===== config.mk =====
export PLATFORM = asap7
export DESIGN_NAME = posit_encoder_flat
export DESIGN_NICKNAME = d
export VERILOG_FILES = /design/src/rtl/posit_encoder_if.sv /design/src/rtl/posit_encoder.sv /design/src/flat_wrapper.sv
export SDC_FILE = /design/constraint.sdc
export NUM_CORES = 1
export LEC_CHECK = 0
export ABC_AREA = 1
export BUFFER_PORTS_ARGS = -buffer_cell BUFx2_ASAP7_75t_R
export CAP_MARGIN = 0
export CORE_MARGIN = 1
export CORE_UTILIZATION = 35
export CORNER = TC
export DETAILED_ROUTE_END_ITERATION = 6
export GPL_TIMING_DRIVEN = 0
export HOLD_SLACK_MARGIN = 8.0
export PLACE_DENSITY = 0.59
export SYNTH_ARGS = -nofsm -noshare
export SYNTH_HDL_FRONTEND = slang
export SYNTH_SLANG_ARGS = --single-unit
export TNS_END_PERCENT = 10

===== constraint.sdc =====
# times in ps, capacitances in fF
create_clock -name clk -period 330 [get_ports clk]
set_clock_uncertainty 5 [all_clocks]
set_input_delay 49.5 -clock clk [delete_from_list [all_inputs] [get_ports clk]]
set_output_delay 49.5 -clock clk [all_outputs]
set_load 2 [all_outputs]

===== src/rtl/posit_encoder_if.sv =====
// Handshake and data bundle between a posit decode/arith producer and the
// posit encoder. The master drives the decoded value and the output ready;
// the slave (encoder) drives in_ready and the encoded result.
interface posit_encoder_if #(
    parameter int N  = 8,
    parameter int ES = 1,
    parameter int KW = 4,
    parameter int FW = 8
);
    logic          in_valid;
    logic          in_ready;
    logic          sign_in;
    logic [KW-1:0] k_in;
    logic [ES-1:0] exp_in;
    logic [FW-1:0] frac_in;
    logic          zero_in;
    logic          nar_in;
    logic          out_valid;
    logic          out_ready;
    logic [N-1:0]  posit_out;

    modport master (
        output in_valid, sign_in, k_in, exp_in, frac_in, zero_in, nar_in, out_ready,
        input  in_ready, out_valid, posit_out
    );

    modport slave (
        input  in_valid, sign_in, k_in, exp_in, frac_in, zero_in, nar_in, out_ready,
        output in_ready, out_valid, posit_out
    );
endinterface


===== src/rtl/posit_encoder.sv =====
// Two-stage pipelined posit encoder. Stage 1 lays out regime, exponent and
// fraction into an N-1 bit magnitude body and keeps guard/sticky for the
// dropped tail; stage 2 rounds to nearest-even, saturates, applies the sign
// and resolves zero/NaR.
module posit_encoder #(
    parameter int N  = 8,
    parameter int ES = 1,
    parameter int KW = 4,
    parameter int FW = 8
) (
    input logic             clk,
    input logic             rst,
    posit_encoder_if.slave  bus
);
    localparam int SW  = N + ES + FW;
    localparam int KW1 = KW + 1;
    localparam logic signed [KW:0] KMAX = KW1'(N - 2);
    localparam logic signed [KW:0] KMIN = KW1'(-(N - 1));
    localparam logic [SW-1:0] ALL1 = '1;
    localparam logic [SW-1:0] TOP1 = {1'b1, {(SW-1){1'b0}}};

    logic adv2;
    logic s1_valid, s2_valid;

    logic [N-2:0] s1_body;
    logic         s1_guard, s1_sticky, s1_sign, s1_zero, s1_nar;
    logic [N-1:0] s2_word;

    logic signed [KW:0] kx;
    logic         kneg;
    logic [KW:0]  ka, rl;
    logic [SW-1:0] rvec, tvec, vec;
    logic [N-2:0] body_c;
    logic         guard_c, sticky_c;

    logic         rnd;
    logic [N-1:0] sum;
    logic [N-2:0] rbody;
    logic [N-1:0] word_c;

    assign adv2          = ~s2_valid | bus.out_ready;
    assign bus.in_ready  = ~s1_valid | adv2;
    assign bus.out_valid = s2_valid;
    assign bus.posit_out = s2_word;

    // Stage-1 layout: regime run (ka bits) plus terminator, then exp/frac
    // shifted in behind it; clamp out-of-range regimes to maxpos/minpos.
    always_comb begin
        kx   = {bus.k_in[KW-1], bus.k_in};
        kneg = bus.k_in[KW-1];
        ka   = kneg ? -kx : kx + KW1'(1);
        rl   = ka + KW1'(1);
        rvec = kneg ? (TOP1 >> ka) : ~(ALL1 >> ka);
        tvec = {bus.exp_in, bus.frac_in, {N{1'b0}}} >> rl;
        vec  = rvec | tvec;
        body_c   = vec[SW-1 -: N-1];
        guard_c  = vec[SW-N];
        sticky_c = |vec[SW-N-1:0];
        if (kx >= KMAX) begin
            body_c   = '1;
            guard_c  = 1'b0;
            sticky_c = 1'b0;
        end else if (kx <= KMIN) begin
            body_c   = (N-1)'(1);
            guard_c  = 1'b0;
            sticky_c = 1'b0;
        end
    end

    // Stage-1 register: capture body/guard/sticky and flags on input transfer.
    always_ff @(posedge clk) begin
        if (rst) begin
            s1_valid <= 1'b0;
        end else if (bus.in_ready) begin
            s1_valid <= bus.in_valid;
            if (bus.in_valid) begin
                s1_body   <= body_c;
                s1_guard  <= guard_c;
                s1_sticky <= sticky_c;
                s1_sign   <= bus.sign_in;
                s1_zero   <= bus.zero_in;
                s1_nar    <= bus.nar_in;
            end
        end
    end

    // Stage-2 datapath: round-nearest-even with saturation, sign, specials.
    always_comb begin
        rnd   = s1_guard & (s1_sticky | s1_body[0]);
        sum   = {1'b0, s1_body} + N'(rnd);
        rbody = sum[N-1] ? '1 : sum[N-2:0];
        if (rbody == '0)
            rbody = (N-1)'(1);
        word_c = s1_sign ? -{1'b0, rbody} : {1'b0, rbody};
        if (s1_nar)
            word_c = {1'b1, {(N-1){1'b0}}};
        else if (s1_zero)
            word_c = '0;
    end

    // Stage-2 register: advance when empty or downstream accepts; hold otherwise.
    always_ff @(posedge clk) begin
        if (rst) begin
            s2_valid <= 1'b0;
            s2_word  <= '0;
        end else if (adv2) begin
            s2_valid <= s1_valid;
            if (s1_valid)
                s2_word <= word_c;
        end
    end
endmodule

===== src/flat_wrapper.sv =====
// flat-port wrapper written by rule: the top's interface ports become plain ports
module posit_encoder_flat 
#(
    parameter int N  = 8,
    parameter int ES = 1,
    parameter int KW = 4,
    parameter int FW = 8
)
  (clk, rst, bus_in_valid, bus_sign_in, bus_k_in, bus_exp_in, bus_frac_in, bus_zero_in, bus_nar_in, bus_out_ready, bus_in_ready, bus_out_valid, bus_posit_out);
  posit_encoder_if #(.N(N), .ES(ES), .KW(KW), .FW(FW)) bus_i ();
  input logic clk;
  input logic rst;
  input wire logic [$bits(bus_i.in_valid)-1:0] bus_in_valid;
  input wire logic [$bits(bus_i.sign_in)-1:0] bus_sign_in;
  input wire logic [$bits(bus_i.k_in)-1:0] bus_k_in;
  input wire logic [$bits(bus_i.exp_in)-1:0] bus_exp_in;
  input wire logic [$bits(bus_i.frac_in)-1:0] bus_frac_in;
  input wire logic [$bits(bus_i.zero_in)-1:0] bus_zero_in;
  input wire logic [$bits(bus_i.nar_in)-1:0] bus_nar_in;
  input wire logic [$bits(bus_i.out_ready)-1:0] bus_out_ready;
  output wire logic [$bits(bus_i.in_ready)-1:0] bus_in_ready;
  output wire logic [$bits(bus_i.out_valid)-1:0] bus_out_valid;
  output wire logic [$bits(bus_i.posit_out)-1:0] bus_posit_out;
  assign bus_i.in_valid = bus_in_valid;
  assign bus_i.sign_in = bus_sign_in;
  assign bus_i.k_in = bus_k_in;
  assign bus_i.exp_in = bus_exp_in;
  assign bus_i.frac_in = bus_frac_in;
  assign bus_i.zero_in = bus_zero_in;
  assign bus_i.nar_in = bus_nar_in;
  assign bus_i.out_ready = bus_out_ready;
  assign bus_in_ready = bus_i.in_ready;
  assign bus_out_valid = bus_i.out_valid;
  assign bus_posit_out = bus_i.posit_out;
  posit_encoder #(.N(N), .ES(ES), .KW(KW), .FW(FW)) u_core (.clk(clk), .rst(rst), .bus(bus_i));
endmodule

== Word level (Yosys, flattened, before mapping) ==
Index checks and enable logic that the tools add are counted.
Cells by class
  $add $sub $neg: 5
  order comparisons: 2
  shift-type cells: 3
  mux-type cells: 8
  bitwise logic cells: 9
  reduce and logical (&&, ||, !) cells: 5
Operators by type and width (count)
  $shr A17 B5 Y17 const A: 2
  $mux W8: 3
  $mux W7: 3
  $mux W17: 1
  $not A17 Y17: 1
  $or A17 B17 Y17: 1
  $shr A17 B5 Y17: 1
  $reduce_or A9 Y1: 1
  $add A7 B1 Y8: 1
  $neg A7 Y8: 1
  $logic_not A7 Y1: 1
  $add A4 B2 Y5 const B: 1
  $add A5 B1 Y5 const B: 1
  $mux W5: 1
  $neg A4 Y5: 1
  $ge A4 B4 Y1 const B: 1
  $le A4 B4 Y1 const B: 1
  $not A1 Y1: 3
  $or A1 B1 Y1: 3
  $reduce_and A3 Y1: 1
  $reduce_and A2 Y1: 1
  $reduce_or A2 Y1: 1
  $and A1 B1 Y1: 1
Word-level totals
  flip-flop bits (word level): 22
  input port bits: 20
  output and inout bits: 10

== Logic depth before layout (Yosys ltp) ==
  word-level depth: 10
  depth in mapped cells: 12

== Worst setup path before layout ==
No wires, ideal clock.
  kind: register to register
  from: reg u_core.s1_body[0]
  to: reg u_core.s2_word[3] (netlist: u_core.bus.posit_out[3])
  library setup time: 21.4 ps
  arrival: 284.5 ps
  data required time: 303.6 ps
  path slack: 19.1 ps
  cell stages (with the launch flop): 13
  period minus slack after synthesis: 310.9 ps
  cells stage by stage: DFFHQNx1 -> NOR2x2 -> NAND2x2 -> NOR2x2 -> AND2x4 -> INVx3 -> OA21x2 -> OAI21x1 -> AOI21x1 -> NAND2x1 -> AOI21x1 -> NAND2x1 -> AOI21x1
Between the ends
  longest elaborated chain between the ends: 10
RTL lines
  start: declaration: line posit_encoder.sv:25  | logic [N-2:0] s1_body;
  start signal: assignment: line posit_encoder.sv:77  | s1_body <= body_c;
  $or A1 B1 Y1: line posit_encoder.sv:89  | rnd = s1_guard & (s1_sticky | s1_body[0]);
  $and A1 B1 Y1: line posit_encoder.sv:89
  $add A7 B1 Y8 *: line posit_encoder.sv:90  | sum = {1'b0, s1_body} + N'(rnd);
  $mux W7 *: line posit_encoder.sv:91  | rbody = sum[N-1] ? '1 : sum[N-2:0];
  $logic_not A7 Y1: line posit_encoder.sv:92  | if (rbody == '0)
  $mux W7 *: line posit_encoder.sv:92
  $neg A7 Y8: line posit_encoder.sv:94  | word_c = s1_sign ? -{1'b0, rbody} : {1'b0, rbody};
  $mux W8 *: line posit_encoder.sv:94
  $mux W8 *: line posit_encoder.sv:97  | else if (s1_zero)
  $mux W8 *: line posit_encoder.sv:95  | if (s1_nar)
  end signal: assignment: line posit_encoder.sv:109  | s2_word <= word_c;
  end: declaration: line posit_encoder.sv:27  | logic [N-1:0] s2_word;
Every way passes the cells marked *; elsewhere a longest branch is shown, timed or not.
A chain may end at the register's enable or synchronous reset.

== Worst setup path in the final report ==
  from: reg u_core.s1_body[1]
  to: reg u_core.s2_word[3] (netlist: u_core.bus.posit_out[3])
Between the ends
  longest elaborated chain between the ends: 8
RTL lines (line)
  $add A7 B1 Y8 *: posit_encoder.sv:90
  $mux W7 *: posit_encoder.sv:91
  $logic_not A7 Y1: posit_encoder.sv:92
  $mux W7 *: posit_encoder.sv:92
  $neg A7 Y8: posit_encoder.sv:94
  $mux W8 *: posit_encoder.sv:94
  $mux W8 *: posit_encoder.sv:97
  $mux W8 *: posit_encoder.sv:95
Marks and branches as above.

==> summary.md <==
• DFFHQNx1 (26%), AO21x1 (9.1%), INVx1 (7.5%) — cell types occupying the most area after synthesis
• 369 um — final WL
• false — RSZ-0062 raised after global routing
• 24.9 um2 — total standard cell area after synthesis
• 3 — CTS buffer count
• NOR2x1 > NAND2x2 > NOR2x2 > AND2x4 > INVx3 > OA21x2 > OAI21x1 > AOI21x1 > NAND2x1 > AOI21x1 > NAND2x1 > AOI21x1 — crit-path cells
• 22 — total of flip-flops plus latches after synthesis
• u_core.bus.posit_out[3]$_SDFFE_PP0P_ — RR Endpoint
• 67 ps — delay of the slowest cell on the worst path
• 3 — number of iterations in the first detailed-routing pass
• 0 — post-cts resize count
• 12 — depth of the worst register-to-register path
• 0 — Max Cap Viol
• 20.1% — Layout area overhead
• 29.9 um2 — final non-filler cell area
• 290 — total number of nets in the final design
• 0 — ANT nets after route
• 10.4 um — width of the die
• u_core.s1_body[1]$_SDFFCE_PP1P_ — worst reg2reg startpoint
• DFFHQNx1 — cell with the biggest individual delay on the critical path
• 0 — final setup violation count
• 30 — Rows
• 30 — IO Pins
• 16.0 um2 — total area of multi-input combinational cells
• 1 — buffers plus inverters on the worst setup path
• 1,768 — routed vias
• 83.7 ps — Slew @ Worst Pin
• 0.518 — placer's final routability congestion estimate
• 5 — crit path max fanout
• 25.7% — share of Yosys cell area claimed by the top area cell type
• 0.665 ps — worst slack at placement
• 4.40% — Overall Global Routing Usage
• 0.110 um2 — synthesized area divided by synthesized cell count
• 5.37 — average via count per standard cell
• 28.6 um2 — placed standard-cell area
• 359 ps — data required time at the worst endpoint
• 73.8% — Max-slew headroom
• u_core.bus.posit_out[3]$_SDFFE_PP0P_ — worst setup path endpoint
• 12 — total number of cells along the worst setup path
• AOI21x1 — Critical Path Most Common Cell
• 247 — post-synthesis net count
• 392 — filler cell count in the final layout
• 3170 MHz — highest achievable clock rate
• 67.8 um2 — area of the core region
• 6.42 um2 — area occupied by registers
• 2.57% — area share of xor/xnor cells in the synthesized design
• compound AO/OA/AOI/OAI gates — combinational family with the most area after synthesis
• 0 — number of remaining DRC errors
• u_core.s1_body[1]$_SDFFCE_PP1P_ — source of the critical timing path
• reg2reg — startpoint-to-endpoint class of the critical path
• 42 ps — clock transition at the registers of the reported paths
• DFFHQNx1 — post-synth top area cell
• 316 ps — Min Clock Period, post-route
• 33.5% — Compound-Gate Fraction of Synth Area
• 25.7% — sequential-to-total area share from yosys stat
• flop — CP startpoint kind
• 1.66 mV — Max rail drop VDD
• 0 — final antenna diode count
• 31 — post-synth cell types
• 24.2 nW — cell leakage power
• done — clock tree from TritonCTS
• 109 um2 — die footprint
• 1.12 um — mean routed wirelength per cell
• 1 — count of yosys warnings during synthesis
• 1,667 — vias in the first global route
• 14 — largest net degree at the start of global routing
• 22 — number of clock sinks
• 14.3 ps — final worst slack
• 8810 nW/um2 — power density cells
• 0% — adder and majority gate portion of the synthesized area
• 28.1% — share of synthesized cell area in and, or, nand and nor gates
• 0 — overall overflow remaining after global route
• 14 ps — R2R setup slack
• simple AND/OR/NAND/NOR gates — cell family with the largest share of critical-path delay
• 95.7% — post-route fraction of the period consumed by the critical path
• 649 um — first-pass GRT wire length
• finished clean — run status
• 36.8% — Starting Density
• 10.4 um — Chip Height
• 19 — detailed router's first-iteration violation count
• in2reg — worst min path class
• 0 — final hold violation count
• BUFx2 — root buf cell
• 317 um — placed wire-length estimate
• 0 ps — sum of negative setup slack
• 227 — instance count of the mapped netlist
• 2 — buffer levels on the longest clock path
• 0 — number of max-slew violations in the final report
• 1 — total number of H-tree levels
• 50 ps — clock latency at the later pin of the worst-skew pair
• 345 ps — worst path arrival time
• flop — Critical Path Sink Type
• 26 — number of buffers inserted by port buffering
• 33.1% — fraction of final layout cells with drive strength greater than 1
## layer usage
layer	track usage, %	wire [um]
M7	0	0
M6	0	0
M5	1.34	9
M4	1.76	26
M3	9.12	180
M2	9.12	153
## stage by stage
step | hold slack (ps) | cells | power [mW] | utilization (%)
6_report | 11.0 | 329 | 0.264 | 44.2
4_1_cts | 8.19 | 321 | 0.257 | 43.1
2_1_floorplan | 50.9 | 227 | 0.207 | -
3_3_place_gp | 53.0 | 313 | 0.220 | 42.2
3_5_place_dp | 53.2 | 313 | 0.221 | 42.2
5_1_grt | 8.65 | 329 | 0.275 | 44.2
## kinds of logic (layout without fill, tap and decap cells)
logic type	Yosys count	count (layout)
XOR/XNOR	4	4
flip-flops	22	22
buffers and inverters	50	92
AO/OA/AOI/OAI	77	77
AND/OR/NAND/NOR	74	74
## layout make-up
| class | count | share of cell area, % |
|---|---|---|
| Multi-Input combinational cell | 155 | 53.4 |
| Clock buffer | 3 | 0.731 |
| Sequential cell | 22 | 21.4 |
| Tap cell | 60 | 5.85 |
| Buffer | 5 | 1.75 |
| Clock inverter | 1 | 0.244 |
| Inverter | 45 | 6.72 |
| Timing Repair Buffer | 38 | 9.89 |
## where the power goes
part           switching [mW]  internal, mW
clock                  0.0255        0.0107
combinational          0.0671        0.0588
sequential            0.00867        0.0928
total                   0.101         0.162
## synthesized netlist by cell type, drive strengths merged
master	n
AND3	5
NOR2	22
INV	45
AO21	26
XNOR2	2
OA21	12
OAI21	13
NAND2	22
BUF	5
OR2	3
XOR2	2
AND2	12
OA22	1
AOI221	1
OR3	5
DFFHQN	22
OA211	3
OR4	3
NAND3	2
AOI21	16
AOI211	1
AOI22	4
## worst register-to-register path, stage by stage, from the launching register on
cell and delay, ps:
DFFHQNx1 67, NOR2x1 22, NAND2x2 23, NOR2x2 19, AND2x4 26, INVx3 9, OA21x2 26, OAI21x1 18
AOI21x1 29, NAND2x1 16, AOI21x1 15, NAND2x1 12, AOI21x1 12
## state kept, by name, indices dropped and copies added, names as in the netlist
| register | count |
|---|---|
| u_core.s1_guard | 1 |
| u_core.s1_zero | 1 |
| u_core.s1_sign | 1 |
| u_core.bus.out_valid | 1 |
| u_core.bus.posit_out | 8 |
| u_core.s1_valid | 1 |
| u_core.s1_sticky | 1 |
| u_core.s1_body | 7 |
| u_core.s1_nar | 1 |
## layout by cell type (no fill, tap or decap), drive strengths merged
| cell type | n |
|---|---|
| AND2 | 12 |
| AND3 | 5 |
| AO21 | 26 |
| AOI21 | 16 |
| AOI211 | 1 |
| AOI22 | 4 |
| AOI221 | 1 |
| BUF | 46 |
| DFFHQN | 22 |
| INV | 46 |
| NAND2 | 22 |
| NAND3 | 2 |
| NOR2 | 22 |
| OA21 | 12 |
| OA211 | 3 |
| OA22 | 1 |
| OAI21 | 13 |
| OR2 | 3 |
| OR3 | 5 |
| OR4 | 3 |
| XNOR2 | 2 |
| XOR2 | 2 |
## timing repair
item	4_1_cts	5_1_grt
setup endpoints to repair	1	1
pin swaps	0	3
hold endpoints to repair	2	1
setup buffers	2	7
hold buffers	2	1
## worst min path at each step
stage,start,end,slack (ps),cells after the start
global placement,u_core.s1_body[2]$_SDFFCE_PP1P_,u_core.s1_body[2]$_SDFFCE_PP1P_,53,1
floorplan,u_core.s1_body[2]$_SDFFCE_PP1P_,u_core.s1_body[2]$_SDFFCE_PP1P_,51,1
finish,bus_in_valid,u_core.s1_valid$_SDFFE_PP0P_,11,2
global route,bus_in_valid,u_core.s1_valid$_SDFFE_PP0P_,9,2
CTS,bus_sign_in,u_core.s1_sign$_DFFE_PP_,8,2
detailed placement,u_core.bus.posit_out[7]$_SDFFE_PP0P_,u_core.bus.posit_out[7]$_SDFFE_PP0P_,53,1
(Power assumes the default switching activity.)
